$ cat config.mk
export PLATFORM = asap7
export DESIGN_NAME = jk_op_scheduler
export DESIGN_NICKNAME = d
export VERILOG_FILES = /design/src/rtl/jk_sched_pkg.sv /design/src/rtl/jk_rr_arbiter.sv /design/src/rtl/jk_op_scheduler.sv
export SDC_FILE = /design/constraint.sdc
export NUM_CORES = 1
export LEC_CHECK = 0
export BUFFER_PORTS_ARGS = -buffer_cell BUFx2_ASAP7_75t_R
export CORE_ASPECT_RATIO = 1.75
export CORE_MARGIN = 1
export CORE_UTILIZATION = 52
export CORNER = WC
export DETAILED_ROUTE_END_ITERATION = 12
export GPL_TIMING_DRIVEN = 0
export PLACE_DENSITY = 0.81
export SYNTH_ARGS = -nofsm -noshare
export SYNTH_HDL_FRONTEND = slang
export SYNTH_SLANG_ARGS = --single-unit
$ cat constraint.sdc
# times in ps, capacitances in fF
create_clock -name clk -period 686 [get_ports clk]
set_clock_uncertainty 10 [all_clocks]
set_input_delay 68.6 -clock clk [delete_from_list [all_inputs] [get_ports clk]]
set_output_delay 68.6 -clock clk [all_outputs]
set_load 1 [all_outputs]
$ cat src/rtl/jk_sched_pkg.sv
// Shared types for the JK flip-flop op scheduler: op encoding, FSM states and
// the reference next-state function used by the optional scoreboard.
package jk_sched_pkg;

  // J = op[1], K = op[0]
  typedef enum logic [1:0] {
    HOLD   = 2'b00,
    RESET  = 2'b01,
    SET    = 2'b10,
    TOGGLE = 2'b11
  } jk_op_e;

  typedef enum logic [1:0] {
    StIdle,
    StDrive,
    StSample,
    StResp
  } sched_state_e;

  function automatic logic jk_next_q(input jk_op_e op, input logic q);
    logic nq;
    nq = q;
    unique case (op)
      HOLD:    nq = q;
      RESET:   nq = 1'b0;
      SET:     nq = 1'b1;
      TOGGLE:  nq = ~q;
      default: nq = q;
    endcase
    return nq;
  endfunction

endpackage

$ cat src/rtl/jk_rr_arbiter.sv
// Combinational round-robin arbiter: grants the first requester at or after ptr,
// searching cyclically. The pointer itself lives in the caller.
module jk_rr_arbiter #(
  parameter int unsigned NUM_REQ = 4,
  parameter int unsigned ID_W    = $clog2(NUM_REQ)
) (
  input  logic [NUM_REQ-1:0] req,
  input  logic [ID_W-1:0]    ptr,
  input  logic               en,
  output logic [NUM_REQ-1:0] grant,
  output logic [ID_W-1:0]    grant_id,
  output logic               any
);

  always_comb begin
    logic [ID_W-1:0] idx;
    grant    = '0;
    grant_id = '0;
    any      = 1'b0;
    idx      = '0;
    for (int unsigned off = 0; off < NUM_REQ; off++) begin
      idx = ID_W'((32'(ptr) + off) % NUM_REQ);
      if (en && !any && req[idx]) begin
        grant[idx] = 1'b1;
        grant_id   = idx;
        any        = 1'b1;
      end
    end
  end

endmodule

$ cat src/rtl/jk_op_scheduler.sv
// Time-shares one JK flip-flop between NUM_REQ requesters (IDLE->DRIVE->SAMPLE->RESP).
// Define JK_SCBD_EN to enable the Q/Qn reference-model scoreboard.
module jk_op_scheduler
  import jk_sched_pkg::*;
#(
  parameter int unsigned NUM_REQ   = 4,
  parameter int unsigned ID_W      = $clog2(NUM_REQ),
  parameter int unsigned ERR_CNT_W = 8
) (
  input  logic                 clk,
  input  logic                 reset,
  input  logic [NUM_REQ-1:0]   req_valid,
  input  logic [2*NUM_REQ-1:0] req_op,
  output logic [NUM_REQ-1:0]   req_ready,
  output logic                 rsp_valid,
  input  logic                 rsp_ready,
  output logic [ID_W-1:0]      rsp_id,
  output logic [1:0]           rsp_op,
  output logic                 rsp_q,
  output logic                 rsp_err,
  output logic [ERR_CNT_W-1:0] err_cnt,
  output logic                 busy,
  output logic                 jk_j,
  output logic                 jk_k,
  output logic                 jk_reset,
  input  logic                 jk_q,
  input  logic                 jk_qn
);

  sched_state_e    state_q;
  logic [ID_W-1:0] rr_ptr_q;
  logic [ID_W-1:0] grant_id;
  logic            grant_any;
  logic            arb_en;
  logic [1:0]      op_sel;

  // No grants while the flop itself is still held in reset.
  assign arb_en = (state_q == StIdle) && !jk_reset;

  jk_rr_arbiter #(
    .NUM_REQ (NUM_REQ),
    .ID_W    (ID_W)
  ) u_arb (
    .req      (req_valid),
    .ptr      (rr_ptr_q),
    .en       (arb_en),
    .grant    (req_ready),
    .grant_id (grant_id),
    .any      (grant_any)
  );

  assign op_sel = req_op[{grant_id, 1'b0} +: 2];
  assign busy   = (state_q != StIdle);

  always_ff @(posedge clk) begin
    if (reset) begin
      state_q   <= StIdle;
      rr_ptr_q  <= '0;
      jk_j      <= 1'b0;
      jk_k      <= 1'b0;
      jk_reset  <= 1'b1;
      rsp_valid <= 1'b0;
      rsp_id    <= '0;
      rsp_op    <= '0;
      rsp_q     <= 1'b0;
    end else begin
      jk_reset <= 1'b0;
      unique case (state_q)
        StIdle: begin
          if (grant_any) begin
            rsp_id   <= grant_id;
            rsp_op   <= op_sel;
            jk_j     <= op_sel[1];
            jk_k     <= op_sel[0];
            rr_ptr_q <= (grant_id == ID_W'(NUM_REQ - 1)) ? '0 : grant_id + 1'b1;
            state_q  <= StDrive;
          end
        end
        StDrive: begin
          // Flop captures J/K at the edge closing this cycle.
          jk_j    <= 1'b0;
          jk_k    <= 1'b0;
          state_q <= StSample;
        end
        StSample: begin
          rsp_q     <= jk_q;
          rsp_valid <= 1'b1;
          state_q   <= StResp;
        end
        StResp: begin
          if (rsp_ready) begin
            rsp_valid <= 1'b0;
            state_q   <= StIdle;
          end
        end
        default: state_q <= StIdle;
      endcase
    end
  end

`ifdef JK_SCBD_EN
  logic model_q;
  logic sample_err;

  // model_q already holds the post-op value by the time SAMPLE runs.
  assign sample_err = (jk_q != model_q) | (jk_qn != ~jk_q);

  always_ff @(posedge clk) begin
    if (reset) begin
      model_q <= 1'b0;
      rsp_err <= 1'b0;
      err_cnt <= '0;
    end else begin
      if (state_q == StDrive) begin
        model_q <= jk_next_q(jk_op_e'(rsp_op), model_q);
      end
      if (state_q == StSample) begin
        rsp_err <= sample_err;
        if (sample_err && (err_cnt != '1)) begin
          err_cnt <= err_cnt + 1'b1;
        end
      end
    end
  end
`else
  logic unused_qn;
  assign unused_qn = jk_qn;
  assign rsp_err   = 1'b0;
  assign err_cnt   = '0;
`endif

endmodule

==> reports/qor.csv, run 1 <==
stage,metric,value,unit
synthesis,avgSynthCellArea,0.113,sq um
cells_and_area,antenna_cells,0,
sta,setup_slack,23.3,ps
floorplan,rows,27,
hold_path,hp-class,primary input to register,
floorplan,ios,40,
clock_tree,cts_made_buffers,3,
synthesis,synth_xor_area_share,0,%
sta,tightest_slew,108,ps
sta,maxSlewViolCount,0,
cells_and_area,fin_nets,204,
synthesis,synth_comb_area_leader,compound AO/OA/AOI/OAI gates,
setup_path,endpoint_kind,primary output,
place,place_ws,97.3,ps
drt,first_pass_iters,2,
power_and_ir_drop,vdd_ir_drop_max,2.14,mV
global_route,grt_pass1_vias,1380,
drt,drc,0,
drt,drt_iter0_drc,36,
cells_and_area,utilization,68.1,%
sta,setup_viol,0,
setup_path,cp_num_buf_inv,2,
synthesis,netlist.area_leader.share,23.2,%
synthesis,yosysTopAreaCell,DFFHQNx1,
sta,fmax,1510,MHz
sta,final_hold_viol_count,0,
synthesis,ys_seq_area_share,23.2,%
clock_tree,clk_pin_slew_worst_paths,35,ps
sta,period_share,96.6,%
synthesis,ys_top_cells_by_area,"DFFHQNx1, INVx1, OA211x2",
setup_path,start_kind,register,
setup_path,critical-path-top-delay-family,simple AND/OR/NAND/NOR gates,
clock_tree,clock-sinks,13,
clock_tree,cts_resized,0,
sta,timing.final.crit_period,663,ps
floorplan,coreArea,30.3,sq um
clock_tree,clkLatencyLatePin,61,ps
status,status,"complete, no violations",
drt,routedWlPerCell,1.38,um
flow_run,drv_cap,0,
synthesis,yosys_warnings,1,
sta,rsz0062_at_grt,no,
setup_path,path_cells,INVx1 > OA211x2 > OR3x1 > OR2x4 > OA31x2 > AND2x2 > AND2x4 > BUFx2,
synthesis,synth_simple_gate_area_share,29.0,%
power_and_ir_drop,power.density,7410,mW/mm^2
floorplan,dieArea,58.7,sq um
synthesis,synth_compound_gate_area_share,32.4,%
cells_and_area,final_area,20.6,sq um
place,portBuffers,29,
sta,hold-worst-slack,7.06,ps
global_route,grt_overflow_total,0,
clock_tree,ctsRootBufferMaster,BUFx2,
setup_path,setup.worst_path.class,register to primary output,
sta,slew_headroom,66.1,%
cells_and_area,syn_to_final_growth,26.5,%
synthesis,syn_area,16.3,sq um
clock_tree,cts_setup_buffers,0,
setup_path,worst_ep_arrival_time,584,ps
drt,route.vias.total,1338,
place,gp_congestion,0.558,
floorplan,start_util,53.8,%
power_and_ir_drop,p_leak,251,nW
place,hpwl,281,um
setup_path,cp_max_fo,9,
clock_tree,cts_tree,done,
drt,drt_wl_total,331,um
synthesis,synthAdderAreaFrac,0,%
global_route,grt.total_usage,7.38,%
clock_tree,clock_path_buffers,2,
floorplan,die_h,9.41,um
drt,via_per_inst,5.58,
drt,ant_nets,0,
place,placed_area,20.4,sq um
setup_path,slowest_delay,98,ps
sta,finalSetupTns,0,ps
setup_path,required,607,ps
synthesis,synthCells,145,
global_route,grt_pass1_wl,539,um
synthesis,synth_seq_cells,13,
synthesis,yosys.cell_types.count,33,
clock_tree,hold_buffers,0,
clock_tree,htreeDepth,1,
global_route,grt_max_degree,11,
setup_path,critPathSlowestCell,DFFHQNx1,
floorplan,dieWidth,6.23,um
cells_and_area,drive_above_1_share,45.2,%
cell usage in the layout, fill, tap and decap left out, drive strengths merged:
cell / netlist / final
AND2: 9 / 9
AND3: 10 / 10
AO21: 8 / 8
AO22: 2 / 2
AO31: 2 / 2
AO32: 2 / 2
AOI21: 6 / 6
AOI211: 1 / 1
AOI22: 2 / 2
BUF: 17 / 50
DFFHQN: 13 / 13
INV: 22 / 22
NAND2: 9 / 9
NOR2: 4 / 4
NOR3: 2 / 2
OA21: 7 / 7
OA211: 8 / 8
OA31: 2 / 2
OAI21: 3 / 3
OR2: 3 / 3
OR3: 10 / 10
OR4: 1 / 1
OR5: 1 / 1
TIELO: 1 / 9
per-layer routing:
metal	vias to the layer above	global-route usage [%]	wire length [um]	part of all wire, %
M7	-	0	0	0
M2	681	11.5	97	29
M5	0	4.71	27	8.2
M4	31	2.16	18	5.4
M6	0	0	0	0
M3	68	16.9	187	56
M1	558	-	-	-
cell families after synthesis:
group | count (synthesis)
AND/OR/NAND/NOR | 49
AO/OA/AOI/OAI | 43
buffers and inverters | 39
flip-flops | 13
other | 1
stage by stage:
stage,cells,total power [mW]
floorplan,153,0.124
CTS,240,0.153
detailed placement,236,0.143
global placement,236,0.142
finish,240,0.153
global route,240,0.159
worst paths after layout:
path	endpoint	slack (ps)	depth (start not counted)	start
min	jk_reset	7	1	reset
max reg2reg	rsp_op[1]	106	9	rr_ptr_q[0]
min reg2reg	rsp_valid	92	2	rsp_valid
max	req_ready[1]	23	8	rr_ptr_q[0]
layout make-up:
class / count / area, sq um
buffer: 17 / 1.50
clock buffer: 4 / 0.292
fill: 180 / 9.67
inverter: 22 / 0.962
multi-input combinational: 92 / 10.0
sequential: 13 / 3.79
tap: 54 / 1.57
tie: 9 / 0.394
timing repair buffer: 29 / 2.11
synthesized netlist by cell type, drive strengths merged:
master / count
OAI21: 3
OR2: 3
AOI21: 6
AOI211: 1
AOI22: 2
NAND2: 9
OR4: 1
AND2: 9
AO22: 2
OA31: 2
INV: 22
NOR2: 4
OA211: 8
AO32: 2
OR5: 1
TIELO: 1
NOR3: 2
DFFHQN: 13
AO21: 8
BUF: 17
AO31: 2
OA21: 7
AND3: 10
OR3: 10
state kept, by name, summed over array words and instances (netlist names):
signal / flops
jk_j: 1
jk_k: 1
jk_reset: 1
rr_ptr_q: 2
rsp_id: 2
rsp_op: 2
rsp_q: 1
rsp_valid: 1
state_q: 2
report_power, final:
group          internal, mW  switching, mW
Sequential           0.0313        0.00524
Clock               0.00459        0.00540
Combinational        0.0541         0.0520
Total                0.0900         0.0627
Note: power is estimated with default switching activity, not from simulation.
==> run 2: changes to the inputs <==
--- a/config.mk
+++ b/config.mk
@@ -12,6 +12,7 @@
 export CORNER = WC
 export DETAILED_ROUTE_END_ITERATION = 12
 export GPL_TIMING_DRIVEN = 0
+export HOLD_SLACK_MARGIN = 12.0
 export PLACE_DENSITY = 0.81
 export SYNTH_ARGS = -nofsm -noshare
 export SYNTH_HDL_FRONTEND = slang
==> reports/qor.csv, run 2 (synthesis results as in run 1) <==
stage,metric,value,unit
drt,via_per_inst,5.62,
setup_path,worst_ep_arrival_time,584,ps
status,status,"complete, no violations",
global_route,grt_pass1_wl,539,um
global_route,grt.total_usage,7.38,%
power_and_ir_drop,p_leak,252,nW
setup_path,r2r_slack,106,ps
power_and_ir_drop,power.switching,0.0626,mW
power_and_ir_drop,p_int,0.0901,mW
sta,slew_headroom,66.1,%
place,hpwl,281,um
floorplan,dieArea,58.7,sq um
cells_and_area,final_cell_mix,"BUFx2, INVx1, DFFHQNx1",
setup_path,r2r_start,rr_ptr_q[0],
clock_tree,clock-sinks,13,
power_and_ir_drop,vdd_ir_drop_max,2.14,mV
sta,setup_slack,23.3,ps
global_route,grt_pass1_vias,1387,
floorplan,start_util,53.8,%
setup_path,r2r_cells,9,
setup_path,setup.worst_path.class,register to primary output,
clock_tree,cts_tree,done,
sta,tightest_slew,108,ps
floorplan,dieWidth,6.23,um
setup_path,endpoint_kind,primary output,
drt,wl_m4,19,um
cells_and_area,final_area,20.7,sq um
setup_path,slowest_delay,98,ps
setup_path,cp_num_cells,8,
setup_path,r2r-end,rsp_op[1],
floorplan,ios,40,
place,place_ws,97.3,ps
clock_tree,hold_buffers,1,
power_and_ir_drop,finalPower,0.153,mW
power_and_ir_drop,power.density,7380,mW/mm^2
flow_run,drv_cap,0,
cells_and_area,layout_commonest_cell,BUFx2,
global_route,grt_max_degree,11,
power_and_ir_drop,swShare,41.0,%
power_and_ir_drop,power_frac_clock,6.5,%
clock_tree,cts_made_buffers,3,
drt,first_pass_iters,2,
cells_and_area,antenna_cells,0,
drt,m3_length,188,um
setup_path,critPathSlowestCell,DFFHQNx1,
cells_and_area,drive_above_1_share,45.5,%
sta,final_hold_viol_count,0,
sta,maxSlewViolCount,0,
clock_tree,htreeDepth,1,
clock_tree,cts_resized,0,
sta,finalSetupTns,0,ps
setup_path,critPathCapture,req_ready[1],
setup_path,crit_path_start,rr_ptr_q[0],
power_and_ir_drop,p_seq_share,23.9,%
drt,drt-m2-wl,95,um
floorplan,rows,27,
drt,ant_nets,0,
setup_path,critical-path-top-delay-family,simple AND/OR/NAND/NOR gates,
setup_path,cp_num_buf_inv,2,
drt,route.vias.total,1354,
floorplan,coreArea,30.3,sq um
clock_tree,clk_pin_slew_worst_paths,35,ps
power_and_ir_drop,power_frac_comb,69.5,%
drt,drt_iter0_drc,45,
clock_tree,clock_path_buffers,2,
clock_tree,cts_setup_buffers,0,
cells_and_area,fin_nets,205,
clock_tree,clkLatencyLatePin,61,ps
drt,drt_wl_total,331,um
drt,routedWlPerCell,1.37,um
sta,rsz0062_at_grt,no,
global_route,grt_overflow_total,0,
clock_tree,ctsRootBufferMaster,BUFx2,
place,gp_congestion,0.558,
place,placed_area,20.4,sq um
sta,setup_viol,0,
sta,timing.final.crit_period,663,ps
sta,period_share,96.6,%
place,portBuffers,29,
floorplan,die_h,9.41,um
drt,drc,0,
cells_and_area,syn_to_final_growth,27.0,%
setup_path,start_kind,register,
setup_path,path_cells,INVx1 > OA211x2 > OR3x1 > OR2x4 > OA31x2 > AND2x2 > AND2x4 > BUFx2,
sta,fmax,1510,MHz
hold_path,hp-class,primary input to register,
setup_path,cp_max_fo,9,
setup_path,required,607,ps
==> run 2: changes by cell type in the layout (fill, tap and decap cells not counted) <==
cell,previous run,this run
BUFx2,44,45
==> run 2: how the worst min path moves through the flow <==
| stage | startpoint | endpoint | depth (start not counted) |
|---|---|---|---|
| global placement | reset | jk_reset | 1 |
| floorplan | reset | jk_reset | 0 |
| detailed placement | reset | jk_reset | 1 |
| global route | reset | jk_reset | 2 |
| CTS | reset | jk_reset | 2 |
| finish | reset | jk_reset | 2 |
==> run 2: per-stage QoR <==
stage | std cells | hold WS [ps] | util [%]
finish | 241 | 33.5 | 68.4
global route | 241 | 30.1 | 68.4
detailed placement | 236 | 78.2 | 67.1
global placement | 236 | 77.5 | 67.1
floorplan | 153 | 42.6 | -
CTS | 241 | 33.6 | 68.4
==> run 2: area by class of cell <==
class | instances | area (sq um)
Multi-Input combinational cell | 92 | 10.0
Buffer | 17 | 1.50
Timing Repair Buffer | 30 | 2.19
Clock buffer | 4 | 0.292
Tap cell | 54 | 1.57
Inverter | 22 | 0.962
Tie cell | 9 | 0.394
Sequential cell | 13 | 3.79
Fill cell | 178 | 9.59
==> run 2: worst register-to-register path, stage delays in order (launching register included) <==
cell,delay (ps)
DFFHQNx1,98
INVx1,53
OA211x2,76
OR3x1,59
OR2x4,57
OA31x2,59
AND3x1,37
OR3x1,51
AO32x1,52
BUFx3,28
==> run 2: routing by layer <==
metal	GRT usage (%)	vias up	share of wire [%]
M3	16.9	71	57
M7	0	-	0
M6	0	0	0
M1	-	560	-
M2	11.3	692	29
M4	2.31	31	5.7
M5	4.71	0	8.2
==> run 2: power by group through the flow <==
stage	registers, mW	logic (mW)	clock network [mW]
6_report	0.0366	0.106	0.0100
5_1_grt	0.0370	0.111	0.0106
4_1_cts	0.0366	0.106	0.0100
3_5_place_dp	0.0374	0.106	0
3_3_place_gp	0.0372	0.104	0
2_1_floorplan	0.0368	0.0872	0
==> run 3: changes to the inputs <==
--- a/config.mk
+++ b/config.mk
@@ -6,14 +6,18 @@
 export NUM_CORES = 1
 export LEC_CHECK = 0
 export BUFFER_PORTS_ARGS = -buffer_cell BUFx2_ASAP7_75t_R
+export CELL_PAD_IN_SITES_DETAIL_PLACEMENT = 1
+export CELL_PAD_IN_SITES_GLOBAL_PLACEMENT = 1
 export CORE_ASPECT_RATIO = 1.75
 export CORE_MARGIN = 1
-export CORE_UTILIZATION = 52
+export CORE_UTILIZATION = 39
 export CORNER = WC
 export DETAILED_ROUTE_END_ITERATION = 12
 export GPL_TIMING_DRIVEN = 0
 export HOLD_SLACK_MARGIN = 12.0
-export PLACE_DENSITY = 0.81
+export MAX_ROUTING_LAYER = M5
+export PLACE_DENSITY_LB_ADDON = 0.1
+export REMOVE_ABC_BUFFERS = 1
 export SYNTH_ARGS = -nofsm -noshare
 export SYNTH_HDL_FRONTEND = slang
 export SYNTH_SLANG_ARGS = --single-unit
==> reports/qor.csv, run 3 (synthesis results as in run 1) <==
stage,metric,value,unit
clock_tree,ctsRootBufferMaster,BUFx2,
place,hpwl,298,um
flow_run,drv_cap,0,
global_route,grt_overflow_total,0,
clock_tree,clock_path_buffers,2,
drt,drt_wl_total,352,um
floorplan,dieArea,72.7,sq um
sta,maxSlewViolCount,0,
global_route,grt_pass1_wl,578,um
setup_path,r2r_cells,8,
drt,first_pass_iters,2,
drt,ant_nets,0,
drt,drt-m2-wl,111,um
setup_path,r2r_slack,132,ps
setup_path,endpoint_kind,primary output,
cells_and_area,antenna_cells,0,
sta,period_share,96.8,%
clock_tree,clk_pin_slew_worst_paths,43,ps
drt,drt_iter0_drc,17,
floorplan,dieWidth,6.89,um
clock_tree,htreeDepth,1,
hold_path,min_path_cells,2,
power_and_ir_drop,power.switching,0.0621,mW
hold_path,hp-class,primary input to register,
drt,routedWlPerCell,1.49,um
drt,route.vias.total,1285,
power_and_ir_drop,p_seq_share,24.9,%
setup_path,cp_max_fo,9,
status,status,"complete, no violations",
global_route,grt_pass1_vias,1374,
power_and_ir_drop,vdd_ir_drop_max,2.40,mV
setup_path,r2r-end,rr_ptr_q[1],
power_and_ir_drop,power_frac_clock,9.5,%
place,portBuffers,29,
clock_tree,clock-sinks,13,
setup_path,setup.worst_path.class,register to primary output,
cells_and_area,syn_to_final_growth,22.6,%
floorplan,start_util,40.1,%
hold_path,hold-path-endpoint,jk_reset,
clock_tree,cts_made_buffers,3,
sta,slew_headroom,65.6,%
sta,hold-worst-slack,26.7,ps
cells_and_area,layout_commonest_cell,BUFx2,
drt,drc,0,
sta,rsz0062_at_grt,no,
sta,final_hold_viol_count,0,
setup_path,start_kind,register,
cells_and_area,drive_above_1_share,43.1,%
clock_tree,cts_tree,done,
global_route,grt.total_usage,7.76,%
power_and_ir_drop,swShare,41.1,%
sta,finalSetupTns,0,ps
setup_path,worst_ep_arrival_time,585,ps
setup_path,required,607,ps
cells_and_area,fin_nets,192,
floorplan,die_h,10.6,um
sta,tightest_slew,110,ps
cells_and_area,utilization,49.2,%
drt,via_per_inst,5.44,
clock_tree,clkLatencyLatePin,64,ps
power_and_ir_drop,power_frac_comb,65.5,%
place,gp_congestion,0.538,
floorplan,rows,31,
cells_and_area,final_cell_mix,"BUFx2, INVx1, DFFHQNx1",
drt,wl_m4,16,um
setup_path,r2r_start,rr_ptr_q[0],
drt,m3_length,200,um
sta,setup_viol,0,
power_and_ir_drop,p_int,0.0889,mW
hold_path,hp-start,reset,
sta,fmax,1510,MHz
floorplan,ios,40,
cells_and_area,nFillCells,324,
power_and_ir_drop,p_leak,224,nW
global_route,grt_max_degree,13,
power_and_ir_drop,power.density,7560,mW/mm^2
sta,timing.final.crit_period,664,ps
floorplan,coreArea,40.7,sq um
-- run 3: cell count changes in the layout (fill, tap and decap cells not counted) --
cell,before,now
BUFx10,0,1
BUFx2,45,35
BUFx3,2,1
INVx2,0,1
BUFx6f,2,1
BUFx4f,1,0
DFFHQNx2,0,2
INVx1,22,21
BUFx5,1,0
DFFHQNx1,13,11
-- run 3: worst max path at each step --
stage | startpoint | end | slack, ps | cells after the start
after floorplan | rr_ptr_q[0] | req_ready[1] | 100 | 7
after global placement | rr_ptr_q[1] | req_ready[1] | 19 | 8
after detailed placement | rr_ptr_q[1] | req_ready[1] | 15 | 8
after CTS | rr_ptr_q[0] | req_ready[1] | 5 | 8
after global routing | rr_ptr_q[0] | req_ready[1] | 0.7 | 8
final | rr_ptr_q[0] | req_ready[1] | 22 | 8
-- run 3: final cells by class --
| type | count | area [sq um] | area share (%) |
|---|---|---|---|
| Inverter | 22 | 0.977 | 4.88 |
| Timing Repair Buffer | 34 | 2.57 | 12.8 |
| Sequential cell | 13 | 3.82 | 19.1 |
| Tie cell | 9 | 0.394 | 1.97 |
| Tap cell | 62 | 1.81 | 9.04 |
| Multi-Input combinational cell | 92 | 10.0 | 50.1 |
| Clock buffer | 4 | 0.423 | 2.11 |
-- run 3: worst max-delay path, stage by stage (launching register included) --
cell and delay [ps]:
DFFHQNx2 127, INVx2 46, AOI211x1 59, AO22x1 59, AO21x2 49, OA31x2 60
AND2x2 56, AND2x4 36, BUFx2 30
-- run 3: per-layer routing --
metal  share of wire, %  global-route usage [%]  vias to the layer above
M4                  4.5                    1.62                       28
M7                    0                       -                        -
M2                   32                    9.77                      670
M6                    0                       -                        0
M3                   57                    14.6                       53
M1                    -                       -                      534
M5                  6.5                    2.51                        0
-- run 3: per-stage QoR --
stage               instance area [sq um]  instances  power, mW  setup slack [ps]
finish                               20.0        236      0.151              22.0
global route                         20.0        236      0.158             0.686
CTS                                  19.7        233      0.149              5.10
detailed placement                   19.1        227      0.134              14.6
global placement                     19.1        227      0.132              19.4
floorplan                            15.2        136      0.114               100
-- run 3: repair_timing --
item,in CTS,in global routing
gates cloned,0,0
hold endpoints to repair,2,0
hold buffers,1,0
pin swaps,0,0
endpoints found under the setup margin,4,3
setup buffers,1,3
resized for setup,3,0
-- run 3: power by group through the flow --
stage	clock (mW)	combinational [mW]	sequential, mW
final	0.0144	0.0991	0.0377
after global routing	0.0153	0.105	0.0382
after CTS	0.0147	0.0959	0.0385
after detailed placement	0	0.0937	0.0402
after global placement	0	0.0921	0.0400
after floorplan	0	0.0753	0.0389
